### config.mk
export PLATFORM = asap7
export DESIGN_NAME = mem_request_unit
export DESIGN_NICKNAME = d
export VERILOG_FILES = /design/src/rtl/mem_request_unit.sv
export SDC_FILE = /design/constraint.sdc
export NUM_CORES = 1
export LEC_CHECK = 0
export BUFFER_PORTS_ARGS = -buffer_cell BUFx4_ASAP7_75t_R
export CORE_AREA = 1 1 5.1 5.3
export CORNER = TC
export DETAILED_ROUTE_END_ITERATION = 8
export DIE_AREA = 0 0 6.1 6.3
export GPL_ROUTABILITY_DRIVEN = 1
export PLACE_DENSITY = 0.77
export SYNTH_ARGS = -nofsm -noshare
export SYNTH_HDL_FRONTEND = slang
export SYNTH_SLANG_ARGS = --single-unit
### constraint.sdc
# times in ps, capacitances in fF
create_clock -name CLK -period 170 [get_ports CLK]
set_clock_uncertainty 20 [all_clocks]
set_input_delay 25.5 -clock CLK [delete_from_list [all_inputs] [get_ports CLK]]
set_output_delay 25.5 -clock CLK [all_outputs]
set_load 2 [all_outputs]
### src/rtl/mem_request_unit.sv
// mem_request_unit: MEM-stage data request controller (IDLE/REQ/DONE) with LL/SC link register.
// Define LLSC_EN to enable the link register, SC-fail resolution, datomic and sc_success.
module mem_request_unit #(
   parameter int ADDR_W = 32
) (
   input  logic              CLK,
   input  logic              RST,
   input  logic              mem_dREN,
   input  logic              mem_dWEN,
   input  logic              mem_atomic,
   input  logic [ADDR_W-1:0] mem_addr,
   input  logic              mem_adv,
   input  logic              mem_flush,
   input  logic              dhit,
   input  logic              ext_inv,
   input  logic [ADDR_W-1:0] ext_inv_addr,
   output logic              dmemREN,
   output logic              dmemWEN,
   output logic              datomic,
   output logic              dmem_busy,
   output logic              sc_success
);
   typedef enum logic [1:0] {IDLE, REQ, DONE} state_t;
   state_t r_state, w_next;
   logic w_live, w_busy, w_scfail, w_done_evt, w_unused;
`ifdef LLSC_EN
   logic              r_link_valid, r_sc_success;
   logic [ADDR_W-3:0] r_link_addr;
   logic [ADDR_W-3:0] w_mem_word, w_inv_word;
   logic              w_ll_hit, w_sc_hit, w_sc_done, w_own_clr, w_inv_hit;
   assign w_mem_word = mem_addr[ADDR_W-1:2];
   assign w_inv_word = ext_inv_addr[ADDR_W-1:2];
   assign w_scfail   = mem_dWEN & mem_atomic & ~(r_link_valid & (r_link_addr == w_mem_word));
   assign w_unused   = ^{mem_addr[1:0], ext_inv_addr[1:0]};
   assign datomic    = mem_atomic & w_busy;
   assign sc_success = r_sc_success;
`else
   assign w_scfail   = 1'b0;
   assign w_unused   = ^{mem_atomic, mem_addr, ext_inv, ext_inv_addr};
   assign datomic    = 1'b0;
   assign sc_success = 1'b0;
`endif
   // Requests are combinational so they appear the cycle the instruction enters MEM.
   always_comb begin
      w_live     = ~RST & ~mem_flush & (r_state != DONE);
      dmemREN    = w_live & mem_dREN & ~w_scfail;
      dmemWEN    = w_live & mem_dWEN & ~w_scfail;
      w_busy     = dmemREN | dmemWEN;
      dmem_busy  = w_busy;
      w_done_evt = (w_busy & dhit) | (w_live & w_scfail);
      w_next     = mem_flush ? IDLE :
                   ((r_state == DONE) | w_done_evt) ? (mem_adv ? IDLE : DONE) :
                   w_busy ? REQ : IDLE;
   end
   always_ff @(posedge CLK or posedge RST)
      if (RST) r_state <= IDLE;
      else     r_state <= w_next;
`ifdef LLSC_EN
   assign w_ll_hit  = dmemREN & mem_atomic & dhit;
   assign w_sc_hit  = dmemWEN & mem_atomic & dhit;
   assign w_sc_done = w_sc_hit | (w_live & w_scfail);
   assign w_own_clr = dmemWEN & ~mem_atomic & dhit & (w_mem_word == r_link_addr);
   // A snoop of the address being linked this cycle beats the LL itself.
   assign w_inv_hit = ext_inv & (w_inv_word == (w_ll_hit ? w_mem_word : r_link_addr));
   always_ff @(posedge CLK or posedge RST)
      if (RST) begin
         r_link_valid <= 1'b0;
         r_link_addr  <= '0;
         r_sc_success <= 1'b0;
      end else begin
         r_link_valid <= w_ll_hit ? ~w_inv_hit : r_link_valid & ~(w_sc_done | w_own_clr | w_inv_hit);
         if (w_ll_hit) r_link_addr <= w_mem_word;
         r_sc_success <= w_sc_hit | (r_sc_success & (r_state == DONE) & ~mem_adv & ~mem_flush);
      end
`endif
endmodule

==> results_tabular.tex, run 1 <==
\begin{tabular}{lr}
\hline
Metric & Value \\
\hline
\multicolumn{2}{l}{\textbf{Floorplan}} \\
\quad Initial Utilization & 12.7\% \\
\quad X dimension of the die & 6.10 um \\
\quad Num ports & 78 \\
\quad Die span in y & 6.30 um \\
\quad FP Rows & 15 \\
\quad Core area & 16.4 um2 \\
\quad DIE AREA & 38.4 um2 \\
\multicolumn{2}{l}{\textbf{Power}} \\
\quad Net Sw Frac & 26.2\% \\
\quad Switching power of the nets & 12.5 uW \\
\quad Proportion of power drawn by the clock network & 51.6\% \\
\quad Areal power density over the cells & 11,000 nW/um2 \\
\quad P\_int & 35.1 uW \\
\quad Worst vdd rail ir drop & 1190 uV \\
\quad Sequential cell fraction of total power & 19.4\% \\
\quad Static power due to leakage & 0.00341 uW \\
\quad Power share of the combinational group & 29.1\% \\
\multicolumn{2}{l}{\textbf{Route}} \\
\quad Average wire length per cell after detail routing & 0.703 um \\
\quad DRT Pass-1 Iters & 2 \\
\quad DRT antenna net count & 0 \\
\quad Final Routed Wirelength & 45 um \\
\quad Post-route DRC violation count & 0 \\
\quad 1st-iter DRT viols & 1 \\
\quad DR vias & 186 \\
\quad Vias/cell & 2.91 \\
\multicolumn{2}{l}{\textbf{Global routing}} \\
\quad Largest net degree at the start of global routing & 5 \\
\quad Aggregate global routing overflow & 0 \\
\quad Vias in the first global route & 197 \\
\quad Global-route wire length before repair & 79 um \\
\quad Overall global routing resource usage & 1.75\% \\
\multicolumn{2}{l}{\textbf{Cells and area}} \\
\quad Largest register FFs & 2 \\
\quad Register with the most flip-flops & r\_state \\
\quad Fraction of the core area covered by cells at the end of the flow & 26.4\% \\
\quad Area occupied by multi-input gates & 0.787 um2 \\
\quad Number of fill cells in the layout & 86 \\
\quad Most common cell after layout, fill and taps aside & BUFx4 \\
\quad Fraction of layout cells with a size suffix above 1 & 64.7\% \\
\quad Leading registers by flop count & r\_state: 2 flops \\
\quad Area growth from synthesis to layout & 108\% \\
\quad ANT cells & 0 \\
\quad Final Non-Filler Cells & 64 \\
\quad Number of nets in the layout & 109 \\
\quad Final design area excluding fillers & 4.33 um2 \\
\quad Top library cells by usage in the layout, fill and taps aside & 6 x BUFx4, 5 x INVx1, 4 x BUFx2 \\
\quad Total area of sequential cells & 0.758 um2 \\
\multicolumn{2}{l}{\textbf{STA}} \\
\quad Share of the clock period used by the worst path after layout & 130\% \\
\quad Least setup slack across all paths after layout & -50.5 ps \\
\quad Setup TNS & -150 ps \\
\quad Hold violation total from the final report & 0 \\
\quad Slew headroom & 91.4\% \\
\quad Unrepaired setup endpoints after global routing & true \\
\quad Slew of the pin with the lowest slew margin & 27.6 ps \\
\quad Fmax achieved & 4530 MHz \\
\quad Max-slew violation count & 0 \\
\quad Count of endpoints failing setup in the final report & 3 \\
\quad Final critical path time including I/O delays and setup & 221 ps \\
\multicolumn{2}{l}{\textbf{Yosys}} \\
\quad Number of flip-flops and latches in the synthesized netlist & 2 \\
\quad Simple-gate area share of the yosys netlist & 26.6\% \\
\quad Adder-cell share of the synthesized area & 0\% \\
\quad Synthesized instance count & 20 \\
\quad Synthesized area & 2.09 um2 \\
\quad Synthesized-area fraction occupied by xor and xnor cells & 0\% \\
\quad Total number of yosys warnings & 1 \\
\quad Avg Inst Size Synth & 0.104 um2 \\
\quad Number of unique standard cell types used by synthesis & 11 \\
\quad Post-synthesis sequential area ratio & 36.4\% \\
\quad Post-synthesis compound-gate area fraction & 11.2\% \\
\quad Combinational family with the most area after synthesis & simple AND/OR/NAND/NOR gates \\
\multicolumn{2}{l}{\textbf{Placement}} \\
\quad Weighted congestion reported at the end of routability-driven placement & 0.481 \\
\quad IO buf count & 9 \\
\quad Placed Instance Area & 3.91 um2 \\
\quad Placed Cells & 60 \\
\quad Hpwl dp & 42 um \\
\multicolumn{2}{l}{\textbf{Clocking}} \\
\quad CTS tree & done \\
\quad Library cell used as clock root buffer & BUFx2 \\
\quad Clock sink total & 2 \\
\quad CTS Buf Count & 3 \\
\quad Clock buffer depth & 2 \\
\quad Count of H-tree levels built during CTS & 1 \\
\quad Insertion delay of the later-clocked pin in the worst-skew pair & 32 ps \\
\quad Clock slew at the register clock pins of the worst setup and hold paths & 7 ps \\
\multicolumn{2}{l}{\textbf{Worst setup path}} \\
\quad Kind of launch point of the worst setup path & register \\
\quad Crit-path max cell delay & 56 ps \\
\quad Worst-path cell chain & INVx1, OA211x2, AND2x2, BUFx6f \\
\quad Dominant delay contributor by cell family on the critical path & flip-flops \\
\quad Critical path buffer and inverter count & 2 \\
\quad Signal arrival time at the worst endpoint & 175 ps \\
\quad Worst-path cell with the longest stage delay & DFFASRHQNx1 \\
\quad Worst setup EP type & output port \\
\quad Required @ worst endpoint & 125 ps \\
\quad Max Fanout on Critical Path & 4 \\
\quad Crit Path Category & register to output port \\
\multicolumn{2}{l}{\textbf{Outcome}} \\
\quad Violations in the final reports & setup timing \\
\quad Status & finished with violations \\
\multicolumn{2}{l}{\textbf{Run}} \\
\quad Max capacitance violation total & 0 \\
\multicolumn{2}{l}{\textbf{Min path}} \\
\quad Class of the worst hold path & input port to register \\
\hline
\end{tabular}
## power groups by stage
stage | Sequential, uW | Clock (uW) | Combinational [uW]
after global routing | 9.24 | 25.5 | 14.5
after floorplan | 9.27 | 0 | 6.65
after detailed placement | 9.32 | 0 | 12.6
after global placement | 9.29 | 0 | 12.5
final | 9.21 | 24.5 | 13.8
after CTS | 9.22 | 24.8 | 13.9
## synth_stat cells, drive strengths merged
| library cell | instances | area share, % |
|---|---|---|
| INV | 6 | 15 |
| AND2 | 3 | 13 |
| AND3 | 2 | 9.8 |
| BUF | 2 | 7.0 |
| DFFASRHQN | 2 | 36 |
| AO32 | 1 | 5.6 |
| OA211 | 1 | 5.6 |
| OR2 | 1 | 4.2 |
| TIEHI | 1 | 2.1 |
| TIELO | 1 | 2.1 |
## stage by stage
stage          hold slack (ps)  total power, uW  setup WS (ps)
4_1_cts                   2.52             47.9          -52.1
3_5_place_dp              29.1             21.9          -24.3
6_report                  2.76             47.6          -50.5
2_1_floorplan            -12.8             15.9           2.61
5_1_grt                   2.75             49.2          -57.1
3_3_place_gp              28.9             21.8          -24.3
## path summary, 6_finish.rpt
kind | from | end | slack [ps] | depth (start not counted)
max | r_state[0] | dmemREN | -51 | 4
max in group asynchronous | RST | r_state[1] | 104 | 4
min reg2reg | r_state[0] | r_state[1] | 63 | 2
max reg2reg | r_state[0] | r_state[0] | 3 | 3
min in group asynchronous | RST | r_state[0] | 11 | 4
min | dhit | r_state[0] | 3 | 3
## area by class of cell
type                    count  share of cell area, %
tie cells                   4                   4.04
inverters                   6                   7.07
repair buffers             11                   27.9
multi-input cells           8                   18.2
clock buffers               3                   5.05
well taps                  30                   20.2
flip-flops and latches      2                   17.5
## worst reg2reg max path, stage delays in order (launching register included)
cell and delay [ps]:
DFFASRHQNx1 57, INVx1 12, OA211x2 31, AND3x2 29
## cell families after synthesis
family | after synthesis
and+or+nand+nor | 6
other | 2
buffers and inverters | 8
DFF | 2
AOI/OAI and AO/OA | 2
## timing repair
item,4_1_cts,5_1_grt
gates resized for setup,6,0
gates cloned,0,0
endpoints found under the setup margin,3,4
setup buffers,0,0
hold endpoints to repair,2,0
pin swaps,4,0
hold buffers,1,0
## routing by layer
layer	GRT usage, %	part of all wire [%]	wire [um]	vias to the layer above
M7	0	0	0	-
M6	0	0	0	0
M5	1.20	4.4	2	0
M4	1.83	13	6	8
M3	3.34	51	23	18
M2	2.35	27	12	79
M1	-	-	-	81
No activity file was read; power rests on OpenSTA's default activity.
==> run 2, diff against run 1 <==
--- a/config.mk
+++ b/config.mk
@@ -8,8 +8,9 @@
 export BUFFER_PORTS_ARGS = -buffer_cell BUFx4_ASAP7_75t_R
-export CORE_AREA = 1 1 5.1 5.3
+export CELL_PAD_IN_SITES_DETAIL_PLACEMENT = 0
+export CELL_PAD_IN_SITES_GLOBAL_PLACEMENT = 2
+export CORE_UTILIZATION = 10
 export CORNER = TC
 export DETAILED_ROUTE_END_ITERATION = 8
-export DIE_AREA = 0 0 6.1 6.3
 export GPL_ROUTABILITY_DRIVEN = 1
-export PLACE_DENSITY = 0.77
+export PLACE_DENSITY = 0.95
 export SYNTH_ARGS = -nofsm -noshare
==> constraint.sdc (replaced) <==
# times in ps, capacitances in fF
create_clock -name CLK -period 170 [get_ports CLK]
set_clock_uncertainty 20 [all_clocks]
set_input_delay 34 -clock CLK [delete_from_list [all_inputs] [get_ports CLK]]
set_output_delay 34 -clock CLK [all_outputs]
set_load 2 [all_outputs]
==> results_tabular.tex, run 2 (same netlist as run 1, synthesis figures left out) <==
\begin{tabular}{lr}
\hline
Metric & Value \\
\hline
\multicolumn{2}{l}{\textbf{STA}} \\
\quad Hold Slack & 2.17 ps (-0.586 ps) \\
\quad Final critical path time including I/O delays and setup & 231 ps (+10.4 ps) \\
\quad Unrepaired setup endpoints after global routing & true \\
\quad Max-slew violation count & 0 (unchanged) \\
\quad Count of endpoints failing setup in the final report & 3 (unchanged) \\
\quad Slew of the pin with the lowest slew margin & 28.8 ps (+1.23 ps) \\
\quad Setup TNS & -181 ps (-31.5 ps) \\
\quad Fmax achieved & 4330 MHz (-4.5\%) \\
\quad Share of the clock period used by the worst path after layout & 136\% (+6.1 points) \\
\quad Hold violation total from the final report & 0 (unchanged) \\
\quad Slew headroom & 91.0\% (-0.38 points) \\
\quad Least setup slack across all paths after layout & -60.9 ps (-10.4 ps) \\
\multicolumn{2}{l}{\textbf{Route}} \\
\quad DRT Pass-1 Iters & 1 (-1) \\
\quad DRT antenna net count & 0 (unchanged) \\
\quad DR vias & 191 (+2.7\%) \\
\quad 1st-iter DRT viols & 0 (-1) \\
\quad Final Routed Wirelength & 44 um (-2.2\%) \\
\quad Average wire length per cell after detail routing & 0.677 um (-3.7\%) \\
\quad Vias/cell & 2.94 (+1.1\%) \\
\quad Post-route DRC violation count & 0 (unchanged) \\
\multicolumn{2}{l}{\textbf{Worst setup path}} \\
\quad Worst-path cell chain & INVx1, OA211x2, AND2x2, BUFx6f \\
\quad Required @ worst endpoint & 116 ps (-8 ps) \\
\quad Max Fanout on Critical Path & 4 (unchanged) \\
\quad Dominant delay contributor by cell family on the critical path & flip-flops \\
\quad Signal arrival time at the worst endpoint & 177 ps (+2 ps) \\
\quad Crit-path max cell delay & 56 ps (about the same) \\
\quad Kind of launch point of the worst setup path & register \\
\quad Crit Path Category & register to output port \\
\quad Worst-path cell with the longest stage delay & DFFASRHQNx1 \\
\quad Worst setup EP type & output port \\
\quad Critical path buffer and inverter count & 2 (unchanged) \\
\multicolumn{2}{l}{\textbf{Outcome}} \\
\quad Violations in the final reports & setup timing \\
\quad Status & finished with violations \\
\multicolumn{2}{l}{\textbf{Floorplan}} \\
\quad Initial Utilization & 10.6\% (-2.1 points) \\
\quad Die span in y & 6.57 um (+4.2\%) \\
\quad Core area & 19.6 um2 (+19\%) \\
\quad FP Rows & 16 (+1) \\
\quad DIE AREA & 43.1 um2 (+12\%) \\
\quad X dimension of the die & 6.57 um (+7.6\%) \\
\quad Num ports & 78 (unchanged) \\
\multicolumn{2}{l}{\textbf{Clocking}} \\
\quad Count of H-tree levels built during CTS & 1 (unchanged) \\
\quad Clock buffer depth & 2 (unchanged) \\
\quad Insertion delay of the later-clocked pin in the worst-skew pair & 33 ps (about the same) \\
\quad Clock sink total & 2 (unchanged) \\
\quad CTS tree & done \\
\quad Library cell used as clock root buffer & BUFx2 \\
\quad Setup fix buffers added after clock tree synthesis & 0 (unchanged) \\
\quad Clock slew at the register clock pins of the worst setup and hold paths & 8 ps (about the same) \\
\quad CTS Buf Count & 3 (unchanged) \\
\multicolumn{2}{l}{\textbf{Cells and area}} \\
\quad Fraction of the core area covered by cells at the end of the flow & 22.0\% (-4.4 points) \\
\quad Area growth from synthesis to layout & 107\% \\
\quad Largest register FFs & 2 (unchanged) \\
\quad Register with the most flip-flops & r\_state \\
\quad Most common cell after layout, fill and taps aside & BUFx4 \\
\quad Final design area excluding fillers & 4.32 um2 (-0.34\%) \\
\quad Top library cells by usage in the layout, fill and taps aside & 6 x BUFx4, 5 x INVx1, 3 x AND2x2, 3 x BUFx2, 3 x BUFx6f \\
\quad Number of nets in the layout & 108 (-0.92\%) \\
\quad Leading registers by flop count & r\_state: 2 flops \\
\quad Fraction of layout cells with a size suffix above 1 & 63.6\% (-1.1 points) \\
\quad ANT cells & 0 (unchanged) \\
\multicolumn{2}{l}{\textbf{Power}} \\
\quad Worst vdd rail ir drop & 1350 uV (+14\%) \\
\quad Static power due to leakage & 0.00334 uW (-2.0\%) \\
\quad Post-layout total power & 48.0 uW (+0.89\%) \\
\quad Areal power density over the cells & 11,100 nW/um2 (+1.2\%) \\
\multicolumn{2}{l}{\textbf{Global routing}} \\
\quad Largest net degree at the start of global routing & 5 (unchanged) \\
\quad Global-route wire length before repair & 78 um (-1.3\%) \\
\quad Overall global routing resource usage & 1.62\% (-0.13 points) \\
\quad Vias in the first global route & 194 (-1.5\%) \\
\quad Aggregate global routing overflow & 0 (unchanged) \\
\multicolumn{2}{l}{\textbf{Min path}} \\
\quad Class of the worst hold path & input port to asynchronous set/reset pin \\
\multicolumn{2}{l}{\textbf{Placement}} \\
\quad IO buf count & 9 (unchanged) \\
\quad Weighted congestion reported at the end of routability-driven placement & 0.473 (-1.6\%) \\
\quad Hpwl dp & 41.2 um (-1.9\%) \\
\quad Placed Instance Area & 3.97 um2 (+1.5\%) \\
\multicolumn{2}{l}{\textbf{Run}} \\
\quad Max capacitance violation total & 0 (unchanged) \\
\hline
\end{tabular}
==> run 2: cell types whose count changed in the layout (fill, tap and decap cells not counted) <==
cell	before	now
BUFx2	4	3
==> run 2: worst reg2reg max path, delay by kind of cell (launching register included) <==
family	cells	stage delay (ps)
DFF	1	57
AOI/OAI and AO/OA	1	31
and+or+nand+nor	1	29
buffers and inverters	1	13
==> run 2: where the power goes <==
part,switching (uW),internal (uW),leakage (uW),total [uW]
logic,5.09,8.30,0.00284,13.4
registers,0.254,8.96,0.000293,9.21
clock network,7.81,17.6,0.000205,25.4
total,13.2,34.9,0.00334,48.0
==> run 2: cell type report <==
| type | count | area (um2) |
|---|---|---|
| Fill cell | 90 | 15.3 |
| Timing Repair Buffer | 10 | 1.14 |
| Tap cell | 32 | 0.933 |
| Multi-Input combinational cell | 8 | 0.787 |
| Sequential cell | 2 | 0.758 |
| Inverter | 6 | 0.306 |
| Clock buffer | 3 | 0.219 |
| Tie cell | 4 | 0.175 |
==> run 2: per-layer routing <==
| layer | GRT usage (%) | wire length (um) |
|---|---|---|
| M7 | 0 | 0 |
| M6 | 0 | 0 |
| M5 | 1.42 | 5 |
| M4 | 1.68 | 5 |
| M3 | 2.41 | 17 |
| M2 | 2.74 | 15 |
==> run 2: final timing paths <==
check | start | end | slack, ps | depth (start not counted)
max | r_state[0] | dmemWEN | -61 | 4
max in group asynchronous | RST | r_state[1] | 113 | 3
min reg2reg | r_state[0] | r_state[1] | 63 | 2
max reg2reg | r_state[0] | r_state[0] | 3 | 3
min | RST | r_state[0] | 2 | 3
min in group CLK | dhit | r_state[0] | 10 | 3
==> run 2: what timing repair did <==
action                                  4_1_cts  5_1_grt
endpoints found under the setup margin        3        4
hold buffers                                  0        0
resized for setup                             6        0
pin swaps                                     4        0
==> run 2: through the flow <==
| step | setup slack [ps] | std cells |
|---|---|---|
| 4_1_cts | -61.2 | 65 |
| 3_3_place_gp | -36.9 | 62 |
| 2_1_floorplan | -5.89 | 22 |
| 3_5_place_dp | -37.4 | 62 |
| 5_1_grt | -67.3 | 65 |
| 6_report | -60.9 | 65 |
==> run 3, diff against run 2 <==
GPL_TIMING_DRIVEN = 0   (was not set)
==> results_tabular.tex, run 3 (same netlist as run 1, synthesis figures left out) <==
\begin{tabular}{lr}
\hline
Metric & Value \\
\hline
\multicolumn{2}{l}{\textbf{Global routing}} \\
\quad Overall global routing resource usage & 1.69\% (+0.069 points) \\
\quad Vias in the first global route & 213 (+9.8\%) \\
\quad Global-route wire length before repair & 80 um (+2.6\%) \\
\quad Aggregate global routing overflow & 0 (unchanged) \\
\quad Largest net degree at the start of global routing & 5 (unchanged) \\
\multicolumn{2}{l}{\textbf{Placement}} \\
\quad Weighted congestion reported at the end of routability-driven placement & 0.461 (-2.6\%) \\
\quad Hpwl dp & 40.9 um (-0.73\%) \\
\quad IO buf count & 9 (unchanged) \\
\multicolumn{2}{l}{\textbf{STA}} \\
\quad Count of endpoints failing setup in the final report & 3 (unchanged) \\
\quad Hold violation total from the final report & 0 (unchanged) \\
\quad Setup TNS & -178 ps (+2.84 ps) \\
\quad Slew of the pin with the lowest slew margin & 26.2 ps (-2.54 ps) \\
\quad Unrepaired setup endpoints after global routing & true \\
\quad Slew headroom & 91.8\% (+0.79 points) \\
\quad Max-slew violation count & 0 (unchanged) \\
\quad Least setup slack across all paths after layout & -59.6 ps (+1.31 ps) \\
\quad Share of the clock period used by the worst path after layout & 135\% (-0.77 points) \\
\quad Fmax achieved & 4350 MHz (+0.57\%) \\
\quad Final critical path time including I/O delays and setup & 230 ps (-1.31 ps) \\
\multicolumn{2}{l}{\textbf{Route}} \\
\quad Vias/cell & 3.03 (+3.1\%) \\
\quad Final Routed Wirelength & 48 um (+9.1\%) \\
\quad 1st-iter DRT viols & 0 (unchanged) \\
\quad DRT Pass-1 Iters & 1 (unchanged) \\
\quad Post-route DRC violation count & 0 (unchanged) \\
\quad Routed M4 length & 7 um (+40\%) \\
\quad DR vias & 203 (+6.3\%) \\
\quad DRT antenna net count & 0 (unchanged) \\
\quad Routed wl M3 & 21 um (+24\%) \\
\quad Average wire length per cell after detail routing & 0.716 um (+5.8\%) \\
\quad Wire length on M2 & 12 um (-20\%) \\
\multicolumn{2}{l}{\textbf{Outcome}} \\
\quad Violations in the final reports & setup timing \\
\quad Status & finished with violations \\
\multicolumn{2}{l}{\textbf{Cells and area}} \\
\quad Area growth from synthesis to layout & 113\% \\
\quad Number of nets in the layout & 110 (+1.9\%) \\
\quad Largest register FFs & 2 (unchanged) \\
\quad Number of fill cells in the layout & 100 (+11\%) \\
\quad ANT cells & 0 (unchanged) \\
\quad Top library cells by usage in the layout, fill and taps aside & 6 x BUFx2, 6 x BUFx4, 5 x INVx1 \\
\quad Leading registers by flop count & r\_state: 2 flops \\
\quad Fraction of the core area covered by cells at the end of the flow & 22.7\% (+0.67 points) \\
\quad Fraction of layout cells with a size suffix above 1 & 65.7\% (+2.1 points) \\
\quad Register with the most flip-flops & r\_state \\
\multicolumn{2}{l}{\textbf{Run}} \\
\quad Max capacitance violation total & 0 (unchanged) \\
\multicolumn{2}{l}{\textbf{Worst setup path}} \\
\quad Kind of launch point of the worst setup path & register \\
\quad Max Fanout on Critical Path & 4 (unchanged) \\
\quad Worst-path cell with the longest stage delay & DFFASRHQNx1 \\
\quad Required @ worst endpoint & 116 ps (about the same) \\
\quad Worst-path cell chain & INVx1, OA211x2, AND2x2, BUFx6f \\
\quad Critical path buffer and inverter count & 2 (unchanged) \\
\quad Crit Path Category & register to output port \\
\quad Crit-path max cell delay & 56 ps (about the same) \\
\quad Signal arrival time at the worst endpoint & 176 ps (about the same) \\
\quad Worst setup EP type & output port \\
\quad Dominant delay contributor by cell family on the critical path & flip-flops \\
\multicolumn{2}{l}{\textbf{Clocking}} \\
\quad Setup fix buffers added after clock tree synthesis & 0 (unchanged) \\
\quad CTS Buf Count & 3 (unchanged) \\
\quad Clock slew at the register clock pins of the worst setup and hold paths & 7 ps (about the same) \\
\quad Insertion delay of the later-clocked pin in the worst-skew pair & 33 ps (about the same) \\
\quad CTS tree & done \\
\quad Clock buffer depth & 2 (unchanged) \\
\quad Clock sink total & 2 (unchanged) \\
\quad Count of H-tree levels built during CTS & 1 (unchanged) \\
\quad Library cell used as clock root buffer & BUFx2 \\
\multicolumn{2}{l}{\textbf{Floorplan}} \\
\quad Core area & 19.6 um2 (unchanged) \\
\quad Num ports & 78 (unchanged) \\
\quad X dimension of the die & 6.57 um (unchanged) \\
\quad Die span in y & 6.57 um (unchanged) \\
\quad DIE AREA & 43.1 um2 (unchanged) \\
\quad Initial Utilization & 10.6\% (unchanged) \\
\quad FP Rows & 16 (unchanged) \\
\multicolumn{2}{l}{\textbf{Power}} \\
\quad Static power due to leakage & 0.00357 uW (+7.0\%) \\
\quad Worst vdd rail ir drop & 828 uV (-39\%) \\
\quad Areal power density over the cells & 10,900 nW/um2 (-2.2\%) \\
\multicolumn{2}{l}{\textbf{Min path}} \\
\quad Class of the worst hold path & input port to asynchronous set/reset pin \\
\hline
\end{tabular}
[run 3: changes by cell type in the layout (fill, tap and decap cells not counted), sizes merged]
| cell | before | now |
|---|---|---|
| BUF | 13 | 15 |
[run 3: metrics by stage]
stage | total power [uW] | worst slack (ps) | std cells | hold WS [ps] | area, um2
global placement | 22.1 | -38.4 | 63 | 22.9 | 4.02
finish | 48.4 | -59.6 | 67 | 4.27 | 4.45
CTS | 49.0 | -60.9 | 67 | 3.94 | 4.45
detailed placement | 22.1 | -38.5 | 63 | 23.0 | 4.02
floorplan | 15.9 | -5.89 | 22 | -4.27 | 2.17
global route | 50.5 | -65.6 | 67 | 4.59 | 4.45
[run 3: power by group]
group          switching [uW]  leakage [uW]  internal, uW
Combinational            5.34       0.00307          8.77
Clock                    7.48      0.000205          17.6
Sequential              0.231      0.000293          8.96
Total                    13.1       0.00357          35.3
[run 3: repair_timing]
action,4_1_cts,5_1_grt
resized for setup,6,0
pin swaps,4,3
hold endpoints to repair,2,0
hold buffers,1,0
setup endpoints to repair,3,4
[run 3: metal layers]
metal / up-vias / track usage [%] / part of all wire, %
M7: - / 0 / 0
M6: 0 / 0 / 0
M5: 0 / 2.33 / 13
M4: 11 / 1.49 / 15
M3: 15 / 2.56 / 44
M2: 94 / 2.29 / 25
M1: 83 / - / -
[run 3: final timing paths]
check / from / slack [ps] / endpoint / depth (start not counted)
max: r_state[0] / -60 / dmemWEN / 4
min: RST / 4 / r_state[0] / 3
max reg2reg: r_state[0] / 3 / r_state[0] / 3
min reg2reg: r_state[0] / 62 / r_state[1] / 2
max in group asynchronous: RST / 111 / r_state[1] / 3
min in group CLK: mem_adv / 10 / r_state[1] / 3
[run 3: worst min-delay path, delay by kind of cell]
kind | cells | cell delay, ps
buffers and inverters | 3 | 48
[run 3: area by class of cell]
class / instances / area, um2 / share of cell area [%]
multi-input cells: 8 / 0.787 / 17.7
plain buffers: 2 / 0.146 / 3.28
repair buffers: 10 / 1.12 / 25.2
flip-flops and latches: 2 / 0.758 / 17.0
inverters: 6 / 0.306 / 6.89
well taps: 32 / 0.933 / 21.0
clock buffers: 3 / 0.219 / 4.92
tie cells: 4 / 0.175 / 3.93
